--- src/rtl/hazard_unit_pkg.sv ---
// Shared types and helpers for the RV32I hazard unit.
// Optional forwarding is enabled by defining HAZARD_FWD_EN.
package hazard_unit_pkg;

    localparam int REG_IDX_W = 5;
    localparam logic [REG_IDX_W-1:0] REG_ZERO = 5'd0;

    typedef enum logic [1:0] {
        FWD_RF  = 2'b00,
        FWD_MEM = 2'b01,
        FWD_WB  = 2'b10
    } fwd_sel_t;

    function automatic logic reg_match(
        input logic                 uses,
        input logic                 wr,
        input logic [REG_IDX_W-1:0] rd,
        input logic [REG_IDX_W-1:0] rs
    );
        return uses & wr & (rd == rs) & (rd != REG_ZERO);
    endfunction

    // Newest producer wins; a MEM-stage load has its data by WB.
    function automatic fwd_sel_t fwd_pick(
        input logic hit_ex,
        input logic hit_mem
    );
        if (hit_ex)
            return FWD_MEM;
        else if (hit_mem)
            return FWD_WB;
        else
            return FWD_RF;
    endfunction

endpackage

--- src/rtl/hazard_perf_cnt.sv ---
// Saturating event counter with enable.
module hazard_perf_cnt #(
    parameter int CNT_W = 32
) (
    input  logic             clk,
    input  logic             rst,
    input  logic             en,
    output logic [CNT_W-1:0] cnt
);

    always_ff @(posedge clk or posedge rst) begin
        if (rst)
            cnt <= '0;
        else if (en && (cnt != {CNT_W{1'b1}}))
            cnt <= cnt + {{(CNT_W-1){1'b0}}, 1'b1};
    end

endmodule

--- src/rtl/hazard_unit.sv ---
// Stall/flush/forward control for the 5-stage RV32I pipeline.
// HAZARD_FWD_EN selects forwarding; otherwise every RAW hazard stalls.
import hazard_unit_pkg::*;

module hazard_unit #(
    parameter int CNT_W = 32
) (
    input  logic                 clk,
    input  logic                 rst,
    input  logic [REG_IDX_W-1:0] rs1_id,
    input  logic [REG_IDX_W-1:0] rs2_id,
    input  logic                 uses_rs1_id,
    input  logic                 uses_rs2_id,
    input  logic [REG_IDX_W-1:0] rd_ex,
    input  logic                 im_to_rf_ex,
    input  logic                 load_ex,
    input  logic                 branch_taken_ex,
    output logic                 stall_if,
    output logic                 stall_id,
    output logic                 flush_if_id,
    output logic                 flush_id_ex,
    output logic [1:0]           fwd_a_sel,
    output logic [1:0]           fwd_b_sel,
    output logic [CNT_W-1:0]     stall_cnt,
    output logic [CNT_W-1:0]     flush_cnt
);

    // WB needs no tracking: the regfile is write-first.
    logic [REG_IDX_W-1:0] rd_mem;
    logic                 wr_mem;

    logic hit_ex_a, hit_ex_b, hit_mem_a, hit_mem_b;
    logic hit_ex, hit_mem, load_use, hazard;

    always_ff @(posedge clk or posedge rst) begin
        if (rst) begin
            rd_mem <= REG_ZERO;
            wr_mem <= 1'b0;
        end else begin
            rd_mem <= rd_ex;
            wr_mem <= im_to_rf_ex;
        end
    end

    always_comb begin
        hit_ex_a  = reg_match(uses_rs1_id, im_to_rf_ex, rd_ex, rs1_id);
        hit_ex_b  = reg_match(uses_rs2_id, im_to_rf_ex, rd_ex, rs2_id);
        hit_mem_a = reg_match(uses_rs1_id, wr_mem, rd_mem, rs1_id);
        hit_mem_b = reg_match(uses_rs2_id, wr_mem, rd_mem, rs2_id);
        hit_ex    = hit_ex_a | hit_ex_b;
        hit_mem   = hit_mem_a | hit_mem_b;
        load_use  = load_ex & hit_ex;
    end

`ifdef HAZARD_FWD_EN
    assign hazard = load_use;
`else
    assign hazard = load_use | hit_ex | hit_mem;
`endif

    // Gated by rst so a reset mid-stall clears outputs at once.
    assign flush_if_id = ~rst & branch_taken_ex;
    assign flush_id_ex = ~rst & (branch_taken_ex | hazard);
    assign stall_if    = ~rst & ~branch_taken_ex & hazard;
    assign stall_id    = stall_if;

`ifdef HAZARD_FWD_EN
    fwd_sel_t fwd_a_q, fwd_b_q;

    always_ff @(posedge clk or posedge rst) begin
        if (rst) begin
            fwd_a_q <= FWD_RF;
            fwd_b_q <= FWD_RF;
        end else if (flush_id_ex) begin
            fwd_a_q <= FWD_RF;
            fwd_b_q <= FWD_RF;
        end else begin
            fwd_a_q <= fwd_pick(hit_ex_a, hit_mem_a);
            fwd_b_q <= fwd_pick(hit_ex_b, hit_mem_b);
        end
    end

    assign fwd_a_sel = fwd_a_q;
    assign fwd_b_sel = fwd_b_q;
`else
    assign fwd_a_sel = FWD_RF;
    assign fwd_b_sel = FWD_RF;
`endif

    hazard_perf_cnt #(.CNT_W(CNT_W)) u_stall_cnt (
        .clk (clk),
        .rst (rst),
        .en  (stall_id),
        .cnt (stall_cnt)
    );

    hazard_perf_cnt #(.CNT_W(CNT_W)) u_flush_cnt (
        .clk (clk),
        .rst (rst),
        .en  (flush_if_id),
        .cnt (flush_cnt)
    );

endmodule
--- config.mk ---
export PLATFORM = asap7
export DESIGN_NAME = hazard_unit
export DESIGN_NICKNAME = d
export VERILOG_FILES = /design/src/rtl/hazard_unit_pkg.sv /design/src/rtl/hazard_perf_cnt.sv /design/src/rtl/hazard_unit.sv
export SDC_FILE = /design/constraint.sdc
export NUM_CORES = 1
export LEC_CHECK = 0
export BUFFER_PORTS_ARGS = -buffer_cell BUFx2_ASAP7_75t_R
export CAP_MARGIN = 20
export CORE_MARGIN = 1
export CORE_UTILIZATION = 45
export CORNER = WC
export DETAILED_ROUTE_END_ITERATION = 10
export PLACE_DENSITY = 0.69
export SETUP_SLACK_MARGIN = 15.0
export SLEW_MARGIN = 30
export SYNTH_ARGS = -nofsm -noshare
export SYNTH_HDL_FRONTEND = slang
export SYNTH_SLANG_ARGS = --single-unit
export TNS_END_PERCENT = 50
--- constraint.sdc ---
# times in ps, capacitances in fF
create_clock -name clk -period 1320 [get_ports clk]
set_clock_uncertainty 20 [all_clocks]
set_input_delay 132 -clock clk [delete_from_list [all_inputs] [get_ports clk]]
set_output_delay 132 -clock clk [all_outputs]
set_load 3 [all_outputs]
==> results.sh, run 1 <==
export IMPL_dieHeight_microns=13.6
export IMPL_cts_setup_buffers=0
export IMPL_min_to="wr_mem"
export IMPL_routed_wirelength_mm=1.15
export IMPL_fin_crit_ps=766
export IMPL_path_max_fanout=33
export IMPL_drive_above_1_share=0.385
export IMPL_hp_start="im_to_rf_ex"
export IMPL_power_density_mw_per_mm2=2870
export IMPL_synth_yosys_seq_area_share=0.440
export IMPL_nets=589
export IMPL_cts_sinks=70
export IMPL_finalMaxSlewViolations=0
export IMPL_overflow=0
export IMPL_vdd_drop_max_mv=1.11
export IMPL_vias=4215
export IMPL_start_util=0.463
export IMPL_regToRegEndpoint="u_stall_cnt.cnt[21]"
export IMPL_cts_tree="built"
export IMPL_ant_nets=0
export IMPL_path_cells="XOR2x2, AND4x1, AND4x1, AO21x1, BUFx2, OR2x2, AND2x2, BUFx2"
export IMPL_cts_htree_levels=3
export IMPL_num_fill_cells=692
export IMPL_fp_coreArea_sq_um=130
export IMPL_path_clk_slew_ps=33
export IMPL_clock_fmax_mhz=1300
export IMPL_drt_pass1_iterations=3
export IMPL_ios=94
export IMPL_syn_to_final_growth_pct=21.8
export IMPL_setup_ws_ps=554
export IMPL_outcome="finished clean"
export IMPL_placed_cells=638
export IMPL_hold_class="primary input to flop"
export IMPL_finalCritPeriodShare=0.581
export IMPL_ctsHoldBuffers=0
export IMPL_portBuffers=88
export IMPL_synth_seq_cells=70
export IMPL_cp_required_ps=1168
export IMPL_dp_hpwl_microns=863
export IMPL_fin_setup_tns_ps=0
export IMPL_r2r_slack_ps=717
export IMPL_cpPeakStageDelay_ps=115
export IMPL_reg2reg_from="u_stall_cnt.cnt[19]"
export IMPL_start_kind="flop"
export IMPL_ctsResizeCount=0
export IMPL_grt_util_all_layers=0.0796
export IMPL_synth_warnings=1
export IMPL_rsz0062_at_grt="false"
export IMPL_rows=42
export IMPL_cts_path_max_buffers=2
export IMPL_grt_max_degree=42
export IMPL_cp_data_arrival_time_ps=614
export IMPL_cts_root_buf="BUFx4"
export IMPL_drv_cap=0
export IMPL_critPathSlowestCell="DFFASRHQNx1"
export IMPL_max_slew_margin_rel=0.373
export IMPL_cts_buffers=9
export IMPL_min_path_cells=1
export IMPL_die_w_microns=13.6
export IMPL_dp_slack_ps=589
export IMPL_yosys_cell_types_count=32
export IMPL_setup_viol=0
export IMPL_antennaDiodeCount=0
export IMPL_path_class="flop to primary output"
export IMPL_cpLargestDelayFamily="simple AND/OR/NAND/NOR gates"
export IMPL_grt_pass1_vias=4102
export IMPL_avgSynthCellArea_sq_um=0.148
export IMPL_grt_pass1_wl_mm=1.88
export IMPL_power_leakage_nw=731
export IMPL_clkLatencyLatePin_ps=92
export IMPL_ff2ff_path_depth=6
export IMPL_route_detailed_drc=0
export IMPL_cp_buffers_inverters=2
export IMPL_cp_end_kind="primary output"
export IMPL_netlist_instances=407
export IMPL_multi_input_area_sq_um=29.1
export IMPL_worst_pin_slew_ps=201
export IMPL_stdcell_count=656
export IMPL_regArea_sq_um=26.5
export IMPL_via_per_inst=6.43
export IMPL_finalHoldViolCount=0
export IMPL_avgRoutedWirePerCell_microns=1.76
export IMPL_dieArea_sq_um=184
export IMPL_synth_area_sq_um=60.4
export IMPL_globalplace_congestion=0.542
export IMPL_fin_hold_ws_ps=23.6
export IMPL_drt_iter0_drc=136
## cell usage after synthesis (all sizes together)
| cell type | n | area (sq um) |
|---|---|---|
| OR3 | 20 | 1.75 |
| TIELO | 1 | 0.0437 |
| AND5 | 7 | 0.816 |
| INV | 78 | 3.43 |
| OR4 | 12 | 1.28 |
| OA21 | 14 | 1.43 |
| NOR2 | 19 | 1.66 |
| OA211 | 19 | 2.22 |
| AND2 | 12 | 1.05 |
| DFFASRHQN | 70 | 26.5 |
| AND3 | 9 | 0.787 |
| XOR2 | 10 | 1.60 |
| OR5 | 12 | 1.43 |
| AO21 | 3 | 0.262 |
| OR2 | 6 | 0.525 |
| OAI21 | 3 | 0.350 |
| NOR3 | 2 | 0.321 |
| AOI21 | 3 | 0.350 |
| AND4 | 19 | 1.95 |
| BUF | 16 | 1.18 |
| TIEHI | 1 | 0.0437 |
| NAND2 | 5 | 0.437 |
| OA222 | 1 | 0.175 |
| XNOR2 | 63 | 10.4 |
| AOI22 | 1 | 0.146 |
| NAND3 | 1 | 0.160 |
## worst reg2reg max path, stage delays in order, from the launching register on
cell and delay [ps]:
DFFASRHQNx1 119, OR5x1 104, OR2x2 46, OR4x1 119
AND3x1 62, OA211x2 60, XNOR2x2 44
## state kept, by name, indices dropped and copies added, names as in the netlist
| register | count |
|---|---|
| rd_mem | 5 |
| u_stall_cnt.cnt | 32 |
| wr_mem | 1 |
| u_flush_cnt.cnt | 32 |
## kinds of logic after synthesis
| family | Yosys count | synth area share |
|---|---|---|
| AND/OR/NAND/NOR | 124 | 0.202 |
| buffers and inverters | 94 | 0.0763 |
| XOR/XNOR | 73 | 0.199 |
| flip-flops | 70 | 0.440 |
| AO/OA/AOI/OAI | 44 | 0.0816 |
| other | 2 | 0.00145 |
## layout by cell type (no fill, tap or decap), types with 2 or more instances in the layout
cell type	count
BUFx2	93
INVx1	77
DFFASRHQNx1	70
TIEHIx1	70
XNOR2x2	41
XNOR2x1	22
OR3x1	20
NOR2x1	19
OA211x2	19
AND4x1	18
OA21x2	14
AND2x2	12
OR5x1	10
XOR2x2	10
AND3x1	9
BUFx4	9
OR4x1	8
AND5x1	7
OR2x2	6
NAND2x1	5
OR4x2	4
TIELOx1	4
INVx3	3
OAI21x1	3
AO21x1	3
AOI21x1	3
OR5x2	2
NOR3x1	2
BUFx10	2
BUFx6f	2
## metal layers
layer | routed length (microns) | GRT usage | vias to the layer above | share of wire
M1 | - | - | 1561 | -
M2 | 407 | 0.169 | 2336 | 0.35
M3 | 572 | 0.156 | 255 | 0.50
M4 | 116 | 0.0314 | 63 | 0.10
M5 | 55 | 0.0367 | 0 | 0.048
M6 | 0 | 0 | 0 | 0
M7 | 0 | 0 | - | 0
## per-stage QoR
stage | utilization | instance area (sq um) | power (W)
detailed placement | 0.548 | 71.4 | 0.000178
global route | 0.564 | 73.5 | 0.000220
CTS | 0.561 | 73.2 | 0.000212
finish | 0.564 | 73.5 | 0.000211
global placement | 0.548 | 71.4 | 0.000177
floorplan | - | 63.5 | 0.000153
## power breakdown
group          internal (W)  total (W)  switching [W]  leakage (nW)
combinational     0.0000439  0.0000923      0.0000478           511
sequential        0.0000665  0.0000841      0.0000174           189
clock             0.0000181  0.0000348      0.0000167          30.6
total              0.000129   0.000211      0.0000819           731
## how the worst max path moves through the flow
stage | from | end | slack [ps] | depth (start not counted)
3_5_place_dp | rd_ex[0] | stall_if | 589 | 9
2_1_floorplan | rst | u_flush_cnt.cnt[11] | 619 | 7
6_report | rd_mem[3] | stall_if | 554 | 8
5_1_grt | rd_mem[3] | stall_if | 532 | 8
3_3_place_gp | rd_ex[0] | stall_id | 592 | 9
4_1_cts | rd_mem[3] | stall_if | 554 | 8
## final cells by class
class,count,share of cell area
multi-input cells,241,0.396
clock buffers,14,0.0224
tie cells,74,0.0440
clock inverters,2,0.00198
inverters,78,0.0468
well taps,84,0.0333
repair buffers,93,0.0942
flip-flops and latches,70,0.361
(Power assumes the default switching activity.)
==> inputs of run 2 (changes only) <==
Settings changed: PLACE_DENSITY 0.69 to 0.71.
Clock period 1320 ps to 630 ps, I/O delays scaled along.
==> run 2 against run 1 <==
Global-route usage is essentially flat. Worst hold slack worse by 12 ps. Sequential power rose by 110%. Register-to-register slack worse by 670 ps. Sequential share of layout area decreased by 1.3 points. Clock-buffer cell count rose by 1. Design area increased by 3.6%.
==> results.sh, run 2 (synthesis gave the netlist of run 1 again) <==
export IMPL_setup_ws_ps=31.7
export IMPL_placed_cells=644
export IMPL_clock_fmax_mhz=1670
export IMPL_regArea_sq_um=26.5
export IMPL_fin_hold_ws_ps=11.3
export IMPL_start_kind="flop"
export IMPL_drv_cap=0
export IMPL_fin_crit_ps=598
export IMPL_avgRoutedWirePerCell_microns=1.70
export IMPL_cp_end_kind="primary output"
export IMPL_fin_setup_tns_ps=0
export IMPL_clkLatencyLatePin_ps=92
export IMPL_outcome="finished clean"
export IMPL_path_clk_slew_ps=33
export IMPL_via_per_inst=6.25
export IMPL_p_comb_frac=0.435
export IMPL_setup_viol=0
export IMPL_layout_commonest_cell="BUFx2"
export IMPL_p_sw_frac=0.380
export IMPL_cts_sinks=70
export IMPL_rows=42
export IMPL_crit_start="rd_mem[1]"
export IMPL_dieHeight_microns=13.6
export IMPL_clkPwrFrac=0.180
export IMPL_drt_pass1_iterations=4
export IMPL_routed_wirelength_mm=1.16
export IMPL_hold_class="primary input to flop"
export IMPL_multi_input_area_sq_um=29.1
export IMPL_finalCritPeriodShare=0.950
export IMPL_stdcell_count=681
export IMPL_layout_common_cells="109 x BUFx2, 77 x INVx1, 70 x DFFASRHQNx1, 70 x TIEHIx1, 41 x XNOR2x2"
export IMPL_cts_root_buf="BUFx4"
export IMPL_grt_pass1_vias=4181
export IMPL_cp_required_ps=547
export IMPL_dieArea_sq_um=184
export IMPL_regToRegEndpoint="u_stall_cnt.cnt[21]"
export IMPL_path_class="flop to primary output"
export IMPL_reg2reg_from="u_stall_cnt.cnt[19]"
export IMPL_start_util=0.463
export IMPL_power_w=0.000454
export IMPL_power_leakage_nw=788
export IMPL_ff2ff_path_depth=6
export IMPL_overflow=0
export IMPL_cts_buffers=9
export IMPL_dp_slack_ps=50.5
export IMPL_drt_iter0_drc=156
export IMPL_cts_path_max_buffers=2
export IMPL_top_regs="u_flush_cnt.cnt x32, u_stall_cnt.cnt x32, rd_mem x5"
export IMPL_dp_hpwl_microns=873
export IMPL_globalplace_congestion=0.548
export IMPL_portBuffers=88
export IMPL_finalMaxSlewViolations=0
export IMPL_rsz0062_at_grt="true"
export IMPL_ant_nets=0
export IMPL_vdd_drop_max_mv=2.51
export IMPL_nets=614
export IMPL_p_seq_frac=0.385
export IMPL_drive_above_1_share=0.412
export IMPL_ios=94
export IMPL_route_detailed_drc=0
export IMPL_cts_htree_levels=3
export IMPL_vias=4254
export IMPL_max_slew_margin_rel=0.385
export IMPL_p_sw_w=0.000172
export IMPL_worst_pin_slew_ps=197
export IMPL_die_w_microns=13.6
export IMPL_finalHoldViolCount=0
export IMPL_fp_coreArea_sq_um=130
export IMPL_power_density_mw_per_mm2=5960
export IMPL_grt_util_all_layers=0.0792
export IMPL_syn_to_final_growth_pct=26.2
export IMPL_r2r_slack_ps=44
export IMPL_grt_pass1_wl_mm=1.88
export IMPL_cp_data_arrival_time_ps=515
export IMPL_cts_tree="built"
export IMPL_antennaDiodeCount=0
export IMPL_num_fill_cells=709
export IMPL_path_max_fanout=3
export IMPL_grt_max_degree=72
export IMPL_critPathCapture="stall_id"
export IMPL_internal_power_w=0.000281
run 2: power groups by stage:
stage,Sequential [W],Clock (W),Combinational (W)
3_5_place_dp,0.000178,0,0.000195
5_1_grt,0.000178,0.0000865,0.000207
2_1_floorplan,0.000173,0,0.000146
6_report,0.000175,0.0000817,0.000197
3_3_place_gp,0.000177,0,0.000193
4_1_cts,0.000175,0.0000830,0.000197
run 2: worst min-delay path by stage:
| stage | startpoint | end | slack, ps | depth (start not counted) |
|---|---|---|---|---|
| finish | rd_ex[1] | rd_mem[1] | 11 | 3 |
| global route | rd_ex[1] | rd_mem[1] | 4 | 3 |
| CTS | im_to_rf_ex | wr_mem | 2 | 3 |
| detailed placement | im_to_rf_ex | wr_mem | 55 | 1 |
| global placement | im_to_rf_ex | wr_mem | 55 | 1 |
| floorplan | rd_ex[0] | rd_mem[0] | 24 | 0 |
run 2: layer usage:
layer  GRT usage  part of all wire  wire [microns]
M7             0                 0               0
M6             0                 0               0
M5        0.0345             0.047              54
M4        0.0308             0.099             115
M3         0.162              0.51             593
M2         0.161              0.34             397
run 2: area by class of cell:
type                    instances  area share
well taps                      84      0.0322
flip-flops and latches         70       0.348
multi-input cells             241       0.383
repair buffers                118       0.122
clock inverters                 1     0.00115
clock buffers                  15      0.0262
inverters                      78      0.0452
tie cells                      74      0.0425
run 2: what timing repair did:
item / 4_1_cts / 5_1_grt
setup buffers: 0 / 5
endpoints found under the hold margin: 6 / 9
pin swaps: 0 / 1
gates resized for setup: 1 / 3
setup endpoints to repair: 3 / 3
hold buffers: 12 / 2
run 2: critical path: stages, from the launching register on:
cell and delay, ps:
DFFASRHQNx1 110, BUFx3 41, XOR2x2 47, AND4x1 42, AND3x1 38, AO21x1 40, OR2x2 39, AND2x2 33
BUFx3 34
run 2: through the flow:
step	utilization	area (sq um)
after floorplan	-	63.5
after global placement	0.552	72.0
after detailed placement	0.552	72.0
after CTS	0.575	75.0
after global routing	0.584	76.2
final	0.584	76.2
==> inputs of run 3 (changes only) <==
Settings changed: CAP_MARGIN 20 to 15, PLACE_DENSITY 0.71 to 0.68.
==> run 3 against run 2 <==
Global-route usage hardly changed. Die area stayed put. Register-to-register slack worse by 3 ps. Maximum frequency is 1.1% higher. Cell count is 1.2% lower. Critical path depth stayed put. Via count is 1.4% higher. Combinational power hardly changed. Design area is 2.0% lower. Worst hold slack worse by 1.7 ps. Wire length is 1.9% lower. Critical path type unchanged. Largest cell class unchanged. Largest power group unchanged.
==> results.sh, run 3 (synthesis gave the netlist of run 1 again) <==
export IMPL_rsz0062_at_grt="false"
export IMPL_path_clk_slew_ps=30
export IMPL_fin_crit_ps=592
export IMPL_path_max_fanout=3
export IMPL_cts_tree="built"
export IMPL_fin_setup_tns_ps=0
export IMPL_cts_buffers=9
export IMPL_drt_iter0_drc=110
export IMPL_grt_max_degree=72
export IMPL_drive_above_1_share=0.404
export IMPL_post_route_cell_area_sq_um=74.6
export IMPL_dieArea_sq_um=184
export IMPL_stdcell_count=673
export IMPL_top_regs="u_flush_cnt.cnt x32, u_stall_cnt.cnt x32, rd_mem x5"
export IMPL_grt_util_all_layers=0.0788
export IMPL_drv_cap=0
export IMPL_fp_coreArea_sq_um=130
export IMPL_grt_pass1_vias=4084
export IMPL_vdd_drop_max_mv=2.38
export IMPL_path_class="flop to primary output"
export IMPL_die_w_microns=13.6
export IMPL_grt_pass1_wl_mm=1.87
export IMPL_cpPeakStageDelay_ps=109
export IMPL_cts_htree_levels=3
export IMPL_cts_root_buf="BUFx4"
export IMPL_outcome="finished clean"
export IMPL_clkLatencyLatePin_ps=91
export IMPL_num_fill_cells=708
export IMPL_cp_end_kind="primary output"
export IMPL_drt_pass1_iterations=3
export IMPL_path_cells="BUFx2, XOR2x2, AND4x1, AND3x1, AO21x1, OR2x2, AND2x2, BUFx2"
export IMPL_placed_cells=644
export IMPL_critPathSlowestCell="DFFASRHQNx1"
export IMPL_power_leakage_nw=750
export IMPL_rows=42
export IMPL_layout_commonest_cell="BUFx2"
export IMPL_overflow=0
export IMPL_cts_sinks=70
export IMPL_finalMaxSlewViolations=0
export IMPL_hold_class="primary input to flop"
export IMPL_globalplace_congestion=0.538
export IMPL_post_dp_cell_area_sq_um=71.9
export IMPL_multi_input_area_sq_um=29.1
export IMPL_crit_top_cell="BUFx2"
export IMPL_start_kind="flop"
export IMPL_layout_common_cells="113 x BUFx2, 77 x INVx1, 70 x DFFASRHQNx1, 70 x TIEHIx1, 41 x XNOR2x2"
export IMPL_dp_slack_ps=50.4
export IMPL_clock_fmax_mhz=1690
export IMPL_portBuffers=88
export IMPL_max_slew_margin_rel=0.384
export IMPL_ant_nets=0
export IMPL_cp_required_ps=547
export IMPL_ios=94
export IMPL_via_per_inst=6.41
export IMPL_start_util=0.463
export IMPL_vias=4314
export IMPL_syn_to_final_growth_pct=23.6
export IMPL_regArea_sq_um=26.5
export IMPL_setup_ws_ps=38.0
export IMPL_cp_data_arrival_time_ps=509
export IMPL_avgRoutedWirePerCell_microns=1.69
export IMPL_cts_path_max_buffers=2
export IMPL_power_density_mw_per_mm2=5910
export IMPL_finalCritPeriodShare=0.940
export IMPL_route_detailed_drc=0
export IMPL_routed_wirelength_mm=1.14
export IMPL_finalHoldViolCount=0
export IMPL_dieHeight_microns=13.6
export IMPL_nets=607
export IMPL_worst_pin_slew_ps=197
export IMPL_setup_viol=0
export IMPL_antennaDiodeCount=0
export IMPL_dp_hpwl_microns=867
## run 3: cell count changes in the layout (fill, tap and decap cells not counted), sizes merged
| cell | before | now |
|---|---|---|
| BUF | 133 | 126 |
| INV | 79 | 78 |
## run 3: area by class of cell
class | instances | share of cell area
Tie cell | 74 | 0.0434
Sequential cell | 70 | 0.356
Clock buffer | 15 | 0.0227
Timing Repair Buffer | 111 | 0.109
Tap cell | 84 | 0.0328
Multi-Input combinational cell | 241 | 0.391
Inverter | 78 | 0.0461
## run 3: through the flow
step / hold slack, ps / total power [W] / utilization
floorplan: 24.1 / 0.000320 / -
global placement: 55.1 / 0.000370 / 0.551
detailed placement: 55.4 / 0.000372 / 0.551
CTS: 5.03 / 0.000443 / 0.571
global route: 1.00 / 0.000459 / 0.572
finish: 9.55 / 0.000441 / 0.572
## run 3: critical path: cells and delay by family, from the launching register on
| kind | cells | cell delay (ps) |
|---|---|---|
| flops | 1 | 109 |
| xor+xnor | 1 | 47 |
| compound gates | 1 | 37 |
| buf+inv | 2 | 81 |
| simple gates | 4 | 146 |
## run 3: repair_timing
| item | 4_1_cts | 5_1_grt |
|---|---|---|
| gates resized for setup | 0 | 1 |
| hold buffers | 12 | 0 |
| setup buffers | 0 | 2 |
| setup endpoints to repair | 0 | 3 |
| endpoints found under the hold margin | 6 | 0 |
## run 3: power by group
part | leakage, nW | internal (W) | switching (W) | total [W]
clock network | 28.5 | 0.0000371 | 0.0000336 | 0.0000707
logic | 532 | 0.0000934 | 0.000102 | 0.000196
registers | 189 | 0.000139 | 0.0000353 | 0.000175
total | 750 | 0.000270 | 0.000170 | 0.000441
## run 3: path summary, 6_finish.rpt
path                                     start                  end  slack [ps]  cells after the start
max                                  rd_mem[3]             stall_if          38                      8
min                                im_to_rf_ex               wr_mem          10                      3
max reg2reg                u_stall_cnt.cnt[18]  u_stall_cnt.cnt[21]          42                      6
min reg2reg                 u_flush_cnt.cnt[9]   u_flush_cnt.cnt[9]          70                      1
max in group asynchronous                  rst   u_stall_cnt.cnt[5]         499                      3
min in group asynchronous                  rst  u_flush_cnt.cnt[13]          35                      3
## run 3: metal layers
| layer | global-route usage | routed length [microns] | part of all wire | vias to the layer above |
|---|---|---|---|---|
| M4 | 0.0305 | 122 | 0.11 | 58 |
| M1 | - | - | - | 1596 |
| M5 | 0.0331 | 47 | 0.041 | 0 |
| M6 | 0 | 0 | 0 | 0 |
| M3 | 0.159 | 564 | 0.50 | 262 |
| M7 | 0 | 0 | 0 | - |
| M2 | 0.165 | 404 | 0.36 | 2398 |
